<file path="config.mk">
export PLATFORM = ihp-sg13g2
export DESIGN_NAME = card_deal_arbiter
export DESIGN_NICKNAME = d
export VERILOG_FILES = /design/src/rtl/card_deal_arbiter.sv
export SDC_FILE = /design/constraint.sdc
export NUM_CORES = 1
export LEC_CHECK = 0
export ABC_AREA = 1
export BUFFER_PORTS_ARGS = -buffer_cell sg13g2_buf_2
export CAP_MARGIN = 20
export CORE_UTILIZATION = 55
export DETAILED_ROUTE_END_ITERATION = 6
export HOLD_SLACK_MARGIN = 0.1
export PLACE_DENSITY = 0.8
export REMOVE_ABC_BUFFERS = 1
export SETUP_SLACK_MARGIN = 0.05
export SLEW_MARGIN = 25
export SYNTH_ARGS = -nofsm -noshare
export SYNTH_HDL_FRONTEND = slang
export SYNTH_SLANG_ARGS = --single-unit
export TNS_END_PERCENT = 20
</file>
<file path="constraint.sdc">
create_clock -name clk_i -period 2.5 [get_ports clk_i]
set_input_delay 0.125 -clock clk_i [delete_from_list [all_inputs] [get_ports clk_i]]
set_output_delay 0.125 -clock clk_i [all_outputs]
set_load 0.05 [all_outputs]
</file>
<file path="src/rtl/card_deal_arbiter.sv">
// Round-robin player/dealer arbiter in front of a shared random-card generator.
// Optional macro DECK_TRACK_EN adds a dealt-card mask, duplicate rejection and a deck-empty error.
module card_deal_arbiter #(
    parameter int GEN_TIMEOUT = 15,
    parameter int MAX_RETRIES = 63
) (
    input  logic       clk_i,
    input  logic       rst_i,
    input  logic       shuffle_i,
    input  logic [1:0] req_i,
    output logic [1:0] ack_o,
    output logic [5:0] card_o,
    output logic [3:0] rank_o,
    output logic       gen_req_o,
    input  logic       gen_valid_i,
    input  logic [5:0] gen_data_i,
    output logic       busy_o,
    output logic       err_o,
    output logic [5:0] cards_left_o
);
    localparam int TW = $clog2(GEN_TIMEOUT + 1);
    localparam int RW = $clog2(MAX_RETRIES + 1);

    typedef enum logic [2:0] {IDLE, REQ, WAIT, CHECK, GRANT, DONE} state_e;

    state_e        state_q, state_d;
    logic          grantee_q, grantee_d;   // 0 = player, 1 = dealer
    logic          ptr_q, ptr_d;
    logic          err_q, err_d;
    logic [TW-1:0] to_q, to_d;
    logic [RW-1:0] retry_q, retry_d;
    logic [5:0]    data_q, data_d;
    logic [5:0]    card_q, card_d;
    logic [3:0]    rank_q, rank_d;
    logic          reject;

`ifdef DECK_TRACK_EN
    logic [51:0] dealt_q, dealt_d;
    logic [5:0]  left_q, left_d;
    logic [63:0] dealt_ext;
    // widened so an out-of-range draw indexes a zero bit instead of past the mask
    assign dealt_ext = {12'd0, dealt_q};
    assign reject    = (data_q >= 6'd52) || dealt_ext[data_q];
`else
    assign reject    = (data_q >= 6'd52);
`endif

    function automatic logic [3:0] rank_of(input logic [5:0] v);
        logic [3:0] r;
        if (v >= 6'd39)      r = 4'(v - 6'd39);
        else if (v >= 6'd26) r = 4'(v - 6'd26);
        else if (v >= 6'd13) r = 4'(v - 6'd13);
        else                 r = v[3:0];
        return r + 4'd1;
    endfunction

    always_comb begin
        state_d   = state_q;
        grantee_d = grantee_q;
        ptr_d     = ptr_q;
        err_d     = err_q;
        to_d      = to_q;
        retry_d   = retry_q;
        data_d    = data_q;
        card_d    = card_q;
        rank_d    = rank_q;
`ifdef DECK_TRACK_EN
        dealt_d   = dealt_q;
        left_d    = left_q;
`endif
        case (state_q)
            IDLE: begin
                if (shuffle_i) begin
`ifdef DECK_TRACK_EN
                    dealt_d = '0;
                    left_d  = 6'd52;
`endif
                    err_d   = 1'b0;
                end else if (!err_q && req_i != 2'b00) begin
`ifdef DECK_TRACK_EN
                    if (left_q == 6'd0) err_d = 1'b1;
                    else begin
`else
                    begin
`endif
                        grantee_d = (req_i == 2'b11) ? ptr_q : req_i[1];
                        retry_d   = '0;
                        state_d   = REQ;
                    end
                end
            end
            REQ: begin
                to_d    = '0;
                state_d = WAIT;
            end
            WAIT: begin
                if (gen_valid_i) begin
                    data_d  = gen_data_i;
                    state_d = CHECK;
                end else if (to_q + TW'(1) == TW'(GEN_TIMEOUT)) begin
                    err_d   = 1'b1;
                    state_d = IDLE;
                end else begin
                    to_d = to_q + TW'(1);
                end
            end
            CHECK: begin
                if (reject) begin
                    if (retry_q + RW'(1) == RW'(MAX_RETRIES)) begin
                        err_d   = 1'b1;
                        state_d = IDLE;
                    end else begin
                        retry_d = retry_q + RW'(1);
                        state_d = REQ;
                    end
                end else begin
                    // card/rank registers load here so they are valid during the GRANT pulse
                    card_d  = data_q;
                    rank_d  = rank_of(data_q);
                    state_d = GRANT;
                end
            end
            GRANT: begin
                ptr_d   = ~grantee_q;
`ifdef DECK_TRACK_EN
                dealt_d = dealt_q | (52'd1 << data_q);
                left_d  = (left_q == 6'd0) ? 6'd0 : left_q - 6'd1;
`endif
                state_d = DONE;
            end
            DONE:    state_d = IDLE;
            default: state_d = IDLE;
        endcase
    end

    always_ff @(posedge clk_i or negedge rst_i) begin
        if (!rst_i) begin
            state_q   <= IDLE;
            grantee_q <= 1'b0;
            ptr_q     <= 1'b0;
            err_q     <= 1'b0;
            to_q      <= '0;
            retry_q   <= '0;
            data_q    <= '0;
            card_q    <= '0;
            rank_q    <= '0;
`ifdef DECK_TRACK_EN
            dealt_q   <= '0;
            left_q    <= 6'd52;
`endif
        end else begin
            state_q   <= state_d;
            grantee_q <= grantee_d;
            ptr_q     <= ptr_d;
            err_q     <= err_d;
            to_q      <= to_d;
            retry_q   <= retry_d;
            data_q    <= data_d;
            card_q    <= card_d;
            rank_q    <= rank_d;
`ifdef DECK_TRACK_EN
            dealt_q   <= dealt_d;
            left_q    <= left_d;
`endif
        end
    end

    assign ack_o     = (state_q == GRANT) ? (grantee_q ? 2'b10 : 2'b01) : 2'b00;
    assign gen_req_o = (state_q == REQ);
    assign busy_o    = (state_q != IDLE);
    assign err_o     = err_q;
    assign card_o    = card_q;
    assign rank_o    = rank_q;
`ifdef DECK_TRACK_EN
    assign cards_left_o = left_q;
`else
    assign cards_left_o = 6'd52;
`endif

endmodule

</file>
==> flow_summary_export.csv, run 1 <==
group,metric,value,unit
setup_path,r2r-end,"rank_o[3]",
floorplanning,row_count,19,
setup_path,r2r-start,"data_q[3]",
timing,finalClockSkew,3.87,ps
cells_and_area,syn2layout_area_growth,15.7,%
timing,relSlewSlack,0.916,
placement,pre_cts_ws,1270,ps
timing,fin_crit_sh,0.506,
routing,wl_metal3,2.60,mm
routing,vias,1588,
clock_network,ctsHoldBuffers,7,
timing,tightest_slew,210,ps
floorplanning,dieArea,12500,um^2
timing,fanout_violations,0,
placement,port_buffers,26,
timing,post-route-min-period,1270,ps
timing,fmax,0.790,GHz
routing,dr.pass1.iters,4,
global_routing,grt-ovfl-total,0,
placement,gp_congestion,0.475,
global_routing,globalRouteTotalUtil,0.0648,
synthesis,yosysWarningCount,1,
timing,setup_ws,1230,ps
synthesis,synth_cells,229,
setup_path,path_cells,"inv_2 > a21oi_2 > nor2_2 > nand2_2 > xnor2_1 > nor2b_2 > nand2_2 > nand2_2 > nand3_1 > nand2_1",
floorplanning,n_tap_cell,0,
setup_path,start_kind,"register",
floorplanning,io_pins,33,
clock_network,clkTransAtPathRegs,40,ps
routing,wl,5.26,mm
pwr,vdd_drop_max,7240,uV
clock_network,clock_latency,220,ps
setup_path,r2r_cells,10,
cells_and_area,antennaDiodeCount,0,
clock_network,post_cts_resized,0,
routing,drcViolationCount,0,
synthesis,ys_seq_area_frac,0.485,
clock_network,cts.sinks,32,
synthesis,synth.avg_cell_area,14.1,um^2
global_routing,grt_pass1_vias,1630,
routing,ant_nets,0,
pwr,leakage,127,nW
clock_network,h-tree-depth,3,
setup_path,worst_setup_path_end_kind,"register",
timing,hold_viol_final,0,
hold_path,hold_path_class,"in2async",
pwr,p_total,2.25,mW
routing,detail_route.wl_per_cell,19.1,um
synthesis,synth.distinct_cells,28,
setup_path,crit_fanout,5,
setup_path,crit_end,"rank_o[3]",
setup_path,crit_top_cell,"nand2_2",
setup_path,slowest_stage,"dfrbpq_1",
global_routing,grt_pass1_wl,8.96,mm
pwr,pwr_density_cell,602,nW/um^2
setup_path,cp_num_cells,10,
routing,via_per_inst,5.77,
timing,hold_slack,121,ps
global_routing,grt_max_degree,9,
setup_path,startpoint,"data_q[3]",
timing,drv_slew,0,
setup_path,slowest_delay,230,ps
outcome,outcome,"finished clean",
routing,drt-metal2-wl,2.53,mm
global_routing,antenna_found_initial,0,
placement,dp_hpwl,4.11,mm
setup_path,critPathBufInv,1,
floorplanning,die_h,112,um
timing,finalSetupTns,0,ps
cells_and_area,drive_gt1_frac,0.240,
job,drv_cap,0,
routing,metal4WireLength,124,um
synthesis,ys.flop_type,"dfrbpq_1",
clock_network,clockBufferDepth,2,
timing,finalSetupViolCount,0,
floorplanning,fp.dieW,112,um
setup_path,critPathRequiredTime,2600,ps
floorplanning,core-area,5480,um^2
synthesis,ys_ff_latch,32,
synthesis,syn-cell-area,3230,um^2
setup_path,arrival,1370,ps
timing,rsz0062_at_grt,"no",
setup_path,r2r_setup_slack,1230,ps
clock_network,cts_buffers,9,
setup_path,critPathTopFamily,"simple AND/OR/NAND/NOR gates",
clock_network,cts_tree,"built",
routing,drt-initial-drc-count,58,
clock_network,cts-root-buf,"buf_4",
clock_network,cts_setup_buffers,0,
floorplanning,start_util,0.590,
cells_and_area,nets,289,
setup_path,crit_type,"reg2reg",
[cell usage in the layout (no fill, tap or decap)]
master         synthesis  layout
xor2_1                 1       1
nor3_2                 2       2
nand2b_1               2       2
xnor2_1                3       3
a221oi_1               1       1
a21oi_1               25      25
nor3_1                 6       6
inv_4                  1       1
nor2b_2                1       1
inv_2                  4       4
nor2_2                12      12
nor2_1                34      34
nand2_1               25      25
a21oi_2                2       2
nand2_2                8       8
inv_1                 27      27
dfrbpq_1              32      32
nand3_1               13      13
nor2b_1                3       3
o21ai_1                9       9
nand4_1                4       4
tielo                  1       3
and3_1                 1       1
tiehi                  1       3
buf_2                  1      26
buf_1                  8       9
buf_4                  0       9
dlygate4sd3_1          0       7
and2_1                 1       1
and2_2                 1       1
[power breakdown]
| part | switching, mW | internal [mW] | total [mW] |
|---|---|---|---|
| clock | 0.111 | 0.131 | 0.242 |
| combinational | 0.630 | 0.324 | 0.955 |
| sequential | 0.0897 | 0.963 | 1.05 |
| total | 0.830 | 1.42 | 2.25 |
[logic make-up (layout without fill, tap and decap cells)]
logic type	count (synthesis)	after routing	share of synthesized area
compound gates	37	37	0.109
xor+xnor	4	4	0.0180
buf+inv	41	83	0.0786
flops	32	32	0.485
other cells	2	6	0.00449
simple gates	113	113	0.305
[area by class of cell]
| class | count | area (um^2) |
|---|---|---|
| timing repair buffer | 42 | 415 |
| fill | 295 | 1740 |
| inverter | 32 | 187 |
| multi-input combinational | 154 | 1400 |
| sequential | 32 | 1570 |
| tie | 6 | 43.5 |
| clock buffer | 9 | 131 |
[worst reg2reg max path, stage delays in order (launching register included)]
cell,delay [ps]
dfrbpq_1,230
inv_2,90
a21oi_2,100
nor2_2,120
nand2_2,70
xnor2_1,160
nor2b_2,160
nand2_2,70
nand2_2,40
nand3_1,70
nand2_1,40
[state kept, by name (all words and copies together) (netlist names)]
register,cells
card_o,6
data_q,6
retry_q,6
rank_o,4
to_q,4
state_q,3
err_o,1
grantee_q,1
ptr_q,1
[routing by layer]
| layer | vias to the layer above | share of wire | GRT usage |
|---|---|---|---|
| Metal5 | - | 0 | 0 |
| Metal4 | 0 | 0.024 | 0 |
| Metal3 | 24 | 0.49 | 0.108 |
| Metal2 | 724 | 0.48 | 0.156 |
| Metal1 | 840 | - | - |
[cell usage after synthesis (2+ instances only)]
| cell type | number | share of area |
|---|---|---|
| o21ai_1 | 9 | 0.025 |
| nand3_1 | 13 | 0.036 |
| buf_1 | 8 | 0.018 |
| nor2b_1 | 3 | 0.0084 |
| nand2_2 | 8 | 0.027 |
| nor2_2 | 12 | 0.040 |
| xnor2_1 | 3 | 0.013 |
| a21oi_1 | 25 | 0.070 |
| nand2_1 | 25 | 0.056 |
| a21oi_2 | 2 | 0.0090 |
| nor3_1 | 6 | 0.017 |
| nor3_2 | 2 | 0.010 |
| nor2_1 | 34 | 0.076 |
| nand4_1 | 4 | 0.013 |
| inv_2 | 4 | 0.0090 |
| inv_1 | 27 | 0.045 |
| dfrbpq_1 | 32 | 0.49 |
| nand2b_1 | 2 | 0.0056 |
[metrics by stage]
step,utilization,instances,instance area (um^2)
2_1_floorplan,-,224,3190
3_3_place_gp,0.638,259,3490
3_5_place_dp,0.638,259,3490
4_1_cts,0.682,275,3740
5_1_grt,0.682,275,3740
6_report,0.682,275,3740
[worst min path at each step]
stage / from / end / cells after the start / slack (ps)
final: rst_i / to_q[2] / 1 / 120
after global routing: rst_i / to_q[1] / 1 / 110
after CTS: rst_i / to_q[1] / 1 / 110
after detailed placement: retry_q[3] / retry_q[3] / 2 / 280
after global placement: retry_q[3] / retry_q[3] / 2 / 270
after floorplan: rst_i / card_o[0] / 0 / 220
Power figures use the tool's default switching activity.
==> inputs of run 2 (changes only) <==
--- a/config.mk
+++ b/config.mk
@@ -5,13 +5,13 @@
 export SDC_FILE = /design/constraint.sdc
 export NUM_CORES = 1
 export LEC_CHECK = 0
-export ABC_AREA = 1
+export ABC_AREA = 0
 export BUFFER_PORTS_ARGS = -buffer_cell sg13g2_buf_2
 export CAP_MARGIN = 20
 export CORE_UTILIZATION = 55
 export DETAILED_ROUTE_END_ITERATION = 6
 export HOLD_SLACK_MARGIN = 0.1
-export PLACE_DENSITY = 0.8
+export PLACE_DENSITY = 0.79
 export REMOVE_ABC_BUFFERS = 1
 export SETUP_SLACK_MARGIN = 0.05
 export SLEW_MARGIN = 25
==> constraint.sdc (replaced) <==
create_clock -name clk_i -period 1.2 [get_ports clk_i]
set_input_delay 0.06 -clock clk_i [delete_from_list [all_inputs] [get_ports clk_i]]
set_output_delay 0.06 -clock clk_i [all_outputs]
set_load 0.05 [all_outputs]
==> run 2 against run 1 <==
Against the previous run: area after synthesis increased by 10%; die area increased by 6.9%; final cell count increased by 12%; highest routed layer is now Metal5; sequential cell count unchanged; critical path depth decreased by 4; via count increased by 17%; register-to-register slack got worse by 1100 ps; combinational power increased by 120%; critical path type is now reg2out; final area increased by 13%; count of clock-buffer cells in the layout unchanged; critical endpoint is now ack_o[1]; total power increased by 110%; worst setup slack got worse by 1100 ps.
==> flow_summary_export.csv, run 2 <==
group,metric,value,unit
hold_path,whs_path_depth,5,
cells_and_area,final_common_cell,"o21ai_1",
routing,metal4WireLength,206,um
clock_network,cts_buffers,9,
setup_path,critPathRequiredTime,1140,ps
floorplanning,dieArea,13300,um^2
pwr,comb_power_share,0.440,
pwr,vdd_drop_max,17200,uV
synthesis,synthSimpleGateAreaFrac,0.229,
synthesis,synth_common_cells,"o21ai_1 (35), dfrbpq_1 (32), nor2_1 (26)",
routing,drt-metal2-wl,3.52,mm
pwr,p_switching,1.78,mW
synthesis,synth.avg_cell_area,14.6,um^2
global_routing,grt_pass1_wl,11.0,mm
cells_and_area,final_cell_mix,"o21ai_1 (35), buf_1 (30), dfrbpq_1 (29), buf_2 (29), nor2_1 (24)",
timing,finalSetupTns,0,ps
synthesis,synth-xor-area-share,0.00816,
floorplanning,core-area,6060,um^2
pwr,pwr-share-clk,0.106,
placement,dp_hpwl,5.04,mm
timing,finalClockSkew,7.71,ps
setup_path,cp_num_cells,6,
pwr,pwr-share-seq,0.454,
global_routing,globalRouteTotalUtil,0.0715,
floorplanning,row_count,20,
floorplanning,die_h,115,um
cells_and_area,final_core_util,0.695,
timing,tightest_slew,235,ps
routing,drcViolationCount,0,
floorplanning,n_tap_cell,0,
setup_path,start_kind,"register",
global_routing,grt-ovfl-total,0,
job,drv_cap,0,
clock_network,cts-root-buf,"buf_4",
synthesis,synth.distinct_cells,36,
setup_path,worst_setup_path_end_kind,"output port",
setup_path,slowest_delay,200,ps
routing,via_per_inst,6.06,
cells_and_area,nets,321,
synthesis,syn-cell-area,3560,um^2
synthesis,synth_cells,243,
routing,wl_metal3,2.85,mm
synthesis,synth_top_area_share,0.440,
synthesis,synthTopCellsByArea,"dfrbpq_1 (44%), o21ai_1 (8.9%), nor2_1 (5.3%)",
cells_and_area,syn2layout_area_growth,18.3,%
timing,hold_viol_final,0,
timing,drv_slew,0,
clock_network,h-tree-depth,3,
clock_network,cts_tree,"built",
routing,dr.pass1.iters,4,
routing,detail_route.wl_per_cell,21.5,um
synthesis,ys_seq_area_frac,0.440,
global_routing,grt_pass1_vias,1879,
setup_path,startpoint,"state_q[0]",
cells_and_area,antennaDiodeCount,0,
setup_path,crit_top_cell,"buf_2",
pwr,p_int,3.05,mW
global_routing,grt_max_degree,9,
setup_path,arrival,1020,ps
synthesis,synthMuxAreaShare,0.0357,
floorplanning,io_pins,33,
routing,wl,6.59,mm
synthesis,yosysMostFrequentCell,"o21ai_1",
clock_network,clkTransAtPathRegs,40,ps
clock_network,clock_latency,220,ps
synthesis,synth_top_area_cell,"dfrbpq_1",
hold_path,hold_path_class,"in2reg",
hold_path,hold_start,"gen_valid_i",
setup_path,crit_type,"reg2out",
timing,post-route-min-period,1080,ps
placement,gp_congestion,0.492,
cells_and_area,drive_gt1_frac,0.176,
pwr,leakage,138,nW
setup_path,slowest_stage,"dfrbpq_1",
timing,fmax,0.922,GHz
clock_network,cts.sinks,32,
timing,fanout_violations,0,
synthesis,ys_ff_latch,32,
placement,port_buffers,26,
synthesis,synth-compound-area-share,0.199,
global_routing,antenna_found_initial,0,
pwr,p_sw_frac,0.368,
setup_path,critPathBufInv,3,
timing,rsz0062_at_grt,"yes",
pwr,pwr_density_cell,1150,nW/um^2
synthesis,ys.flop_type,"dfrbpq_1",
setup_path,path_cells,"buf_2 > buf_1 > nor2_2 > nand2_2 > nor2_1 > buf_2",
setup_path,critPathTopFamily,"buffers and inverters",
setup_path,r2r-start,"data_q[0]",
synthesis,synth_comb_area_leader,"simple AND/OR/NAND/NOR gates",
timing,fin_crit_sh,0.904,
floorplanning,fp.dieW,115,um
setup_path,r2r_cells,6,
clock_network,clockBufferDepth,2,
routing,vias,1860,
outcome,outcome,"finished clean",
routing,drt-initial-drc-count,119,
routing,ant_nets,0,
synthesis,yosysWarningCount,1,
floorplanning,start_util,0.587,
timing,relSlewSlack,0.906,
setup_path,crit_fanout,8,
timing,finalSetupViolCount,0,
run 2: cell count changes after synthesis, sizes merged, moves of 5 or more:
cell	before	now
nand2	33	16
a21oi	27	16
a22oi	0	11
buf	9	19
a21o	0	5
nand2b	2	7
nor2b	4	12
o21ai	9	35
nand3	13	6
inv	32	19
mux2	0	7
nor2	46	27
run 2: stage by stage:
| step | total power [mW] | instance area [um^2] | setup WS [ps] | hold WS, ps | std cells |
|---|---|---|---|---|---|
| global placement | 4.20 | 3840 | 111 | 222 | 282 |
| CTS | 4.78 | 4150 | 52.8 | 142 | 301 |
| detailed placement | 4.23 | 3840 | 71.5 | 224 | 282 |
| floorplan | 3.59 | 3400 | -10.7 | 134 | 228 |
| global route | 5.14 | 4210 | 9.40 | 156 | 307 |
| finish | 4.83 | 4210 | 115 | 151 | 307 |
run 2: cell families (layout without fill, tap and decap cells):
logic type      count (synthesis)  in the layout
xor+xnor                        2              2
flops                          32             32
simple gates                   91             91
buf+inv                        38             98
mux                             7              7
compound gates                 71             71
other cells                     2              6
run 2: power by group through the flow:
stage	sequential [mW]	clock [mW]	combinational (mW)
detailed placement	2.20	0	2.03
finish	2.19	0.512	2.13
floorplan	2.52	0	1.06
global route	2.23	0.570	2.34
CTS	2.19	0.522	2.07
global placement	2.19	0	2.01
run 2: cell type report:
class	count	area, um^2
multi-input cells	171	1690
repair buffers	70	668
inverters	19	107
clock buffers	9	131
flip-flops and latches	32	1570
tie cells	6	43.5
fillers	306	1850
run 2: layer usage:
metal | GRT usage | up-vias | part of all wire
Metal4 | 0 | 4 | 0.031
Metal2 | 0.188 | 815 | 0.53
Metal1 | - | 987 | -
Metal5 | 0 | - | 0.0023
Metal3 | 0.108 | 54 | 0.43
run 2: path summary, 6_finish.rpt:
kind,to,slack (ps)
worst max-delay path,ack_o[1],120
worst min-delay path,to_q[0],150
worst max register to register,rank_o[0],130
worst min register to register,rank_o[1],300
max in group asynchronous,retry_q[5],460
min in group asynchronous,state_q[2],440
run 2: worst register-to-register path, stage delays in order (launching register included):
cell,delay [ps]
dfrbpq_1,270
buf_1,180
nor2b_1,160
a21oi_1,90
o21ai_1,60
a221oi_1,90
a21o_1,120
run 2: what timing repair did:
item,4_1_cts,5_1_grt
setup endpoints to repair,3,21
gates cloned,0,0
resized for setup,4,7
hold endpoints to repair,11,0
hold buffers,10,0
setup buffers,0,6
pin swaps,0,5
==> inputs of run 3 (changes only) <==
--- a/config.mk
+++ b/config.mk
@@ -8,10 +8,9 @@
 export ABC_AREA = 0
 export BUFFER_PORTS_ARGS = -buffer_cell sg13g2_buf_2
 export CAP_MARGIN = 20
-export CORE_UTILIZATION = 55
+export CORE_UTILIZATION = 39
 export DETAILED_ROUTE_END_ITERATION = 6
 export HOLD_SLACK_MARGIN = 0.1
-export PLACE_DENSITY = 0.79
 export REMOVE_ABC_BUFFERS = 1
 export SETUP_SLACK_MARGIN = 0.05
 export SLEW_MARGIN = 25
==> run 3 against run 2 <==
Against the previous run: global-route usage shrank 1.6 points; count of clock-buffer cells in the layout is the same; sequential cell count unchanged.
==> flow_summary_export.csv, run 3 (synthesis gave the netlist of run 2 again) <==
group,metric,value,unit
timing,hold_slack,143,ps
timing,fmax,0.920,GHz
setup_path,crit_top_cell,"o21ai_1",
cells_and_area,final_common_cell,"o21ai_1",
placement,port_buffers,26,
pwr,p_switching,1.78,mW
setup_path,slowest_delay,250,ps
global_routing,grt-ovfl-total,0,
pwr,pwr_density_cell,1140,nW/um^2
placement,gp_congestion,0.481,
job,drv_cap,0,
setup_path,crit_type,"reg2reg",
timing,rsz0062_at_grt,"yes",
timing,finalSetupTns,0,ps
routing,wl,6.80,mm
pwr,p_int,3.05,mW
clock_network,clock_latency,230,ps
floorplanning,io_pins,33,
setup_path,worst_setup_path_end_kind,"register",
clock_network,cts.sinks,32,
clock_network,h-tree-depth,3,
hold_path,hold_path_class,"in2reg",
pwr,pwr-share-seq,0.448,
cells_and_area,final_cell_mix,"o21ai_1 (35), buf_1 (33), dfrbpq_1 (31), buf_2 (29), nor2_1 (26)",
setup_path,critPathTopFamily,"simple AND/OR/NAND/NOR gates",
global_routing,grt_pass1_vias,1844,
cells_and_area,syn2layout_area_growth,19.4,%
clock_network,cts-root-buf,"buf_4",
setup_path,crit_fanout,6,
floorplanning,n_tap_cell,0,
setup_path,slowest_stage,"dfrbpq_1",
cells_and_area,antennaDiodeCount,0,
routing,drcViolationCount,0,
routing,drt-initial-drc-count,86,
clock_network,cts_buffers,9,
timing,finalClockSkew,9.42,ps
timing,setup_ws,113,ps
global_routing,globalRouteTotalUtil,0.0558,
pwr,leakage,291,nW
global_routing,grt_pass1_wl,10.9,mm
cells_and_area,nets,326,
floorplanning,die_h,131,um
setup_path,critPathRequiredTime,1300,ps
setup_path,arrival,1190,ps
pwr,pwr-share-clk,0.109,
routing,via_per_inst,5.96,
clock_network,clockBufferDepth,2,
placement,dp_hpwl,5.10,mm
timing,post-route-min-period,1090,ps
timing,finalSetupViolCount,0,
placement,pre_cts_ws,99.6,ps
timing,relSlewSlack,0.899,
cells_and_area,final_core_util,0.493,
global_routing,grt_max_degree,9,
routing,dr.pass1.iters,4,
global_routing,antenna_found_initial,0,
routing,vias,1858,
setup_path,path_cells,"nand3b_1 > nor3_2 > a21oi_2 > buf_4 > o21ai_1 > o21ai_1",
pwr,comb_power_share,0.443,
clock_network,clkTransAtPathRegs,40,ps
pwr,p_sw_frac,0.368,
floorplanning,start_util,0.413,
timing,hold_viol_final,0,
pwr,p_total,4.84,mW
floorplanning,fp.dieW,131,um
routing,ant_nets,0,
floorplanning,core-area,8620,um^2
outcome,outcome,"finished clean",
setup_path,critPathBufInv,1,
pwr,vdd_drop_max,11000,uV
floorplanning,dieArea,17000,um^2
timing,fanout_violations,0,
clock_network,cts_tree,"built",
routing,detail_route.wl_per_cell,21.8,um
setup_path,start_kind,"register",
timing,drv_slew,0,
cells_and_area,drive_gt1_frac,0.167,
floorplanning,row_count,24,
timing,fin_crit_sh,0.905,
timing,tightest_slew,253,ps
-- run 3: what timing repair did --
action,CTS,global route
hold endpoints to repair,11,0
setup buffers,0,7
hold buffers,10,0
gates resized for setup,2,4
pin swaps,0,5
setup endpoints to repair,1,19
-- run 3: path summary, 6_finish.rpt --
check / depth (start not counted) / to / from / slack (ps)
worst max-delay path: 6 / retry_q[4] / state_q[1] / 110
worst min-delay path: 5 / to_q[0] / gen_valid_i / 140
worst max register to register: 6 / retry_q[4] / state_q[1] / 110
worst min register to register: 2 / card_o[5] / card_o[5] / 300
max in group asynchronous: 3 / retry_q[4] / rst_i / 460
min in group asynchronous: 2 / rank_o[1] / rst_i / 430
-- run 3: through the flow --
stage	instances	area (um^2)
global placement	286	3870
global route	312	4250
finish	312	4250
floorplan	228	3400
CTS	305	4170
detailed placement	286	3870
-- run 3: routing by layer --
layer / track usage / vias up / routed length (um)
Metal1: - / 992 / -
Metal5: 0 / - / 0
Metal2: 0.142 / 844 / 3770
Metal4: 0 / 0 / 73
Metal3: 0.0878 / 22 / 2950
-- run 3: final cells by class --
cell class              instances  area (um^2)
repair buffers                 75          709
flip-flops and latches         32         1570
tie cells                       6         43.5
clock buffers                   9          131
multi-input cells             171         1690
fillers                       529         4370
inverters                      19          105
-- run 3: worst register-to-register path: stages (launching register included) --
cell and delay (ps):
dfrbpq_1 250, nand3b_1 170, nor3_2 170, a21oi_2 130
buf_4 100, o21ai_1 90, o21ai_1 50
-- run 3: power groups by stage --
| stage | sequential [mW] | clock, mW | combinational [mW] |
|---|---|---|---|
| after floorplan | 2.52 | 0 | 1.06 |
| after global placement | 2.18 | 0 | 2.07 |
| after detailed placement | 2.18 | 0 | 2.07 |
| after CTS | 2.16 | 0.542 | 2.11 |
| after global routing | 2.20 | 0.592 | 2.36 |
| final | 2.16 | 0.528 | 2.14 |
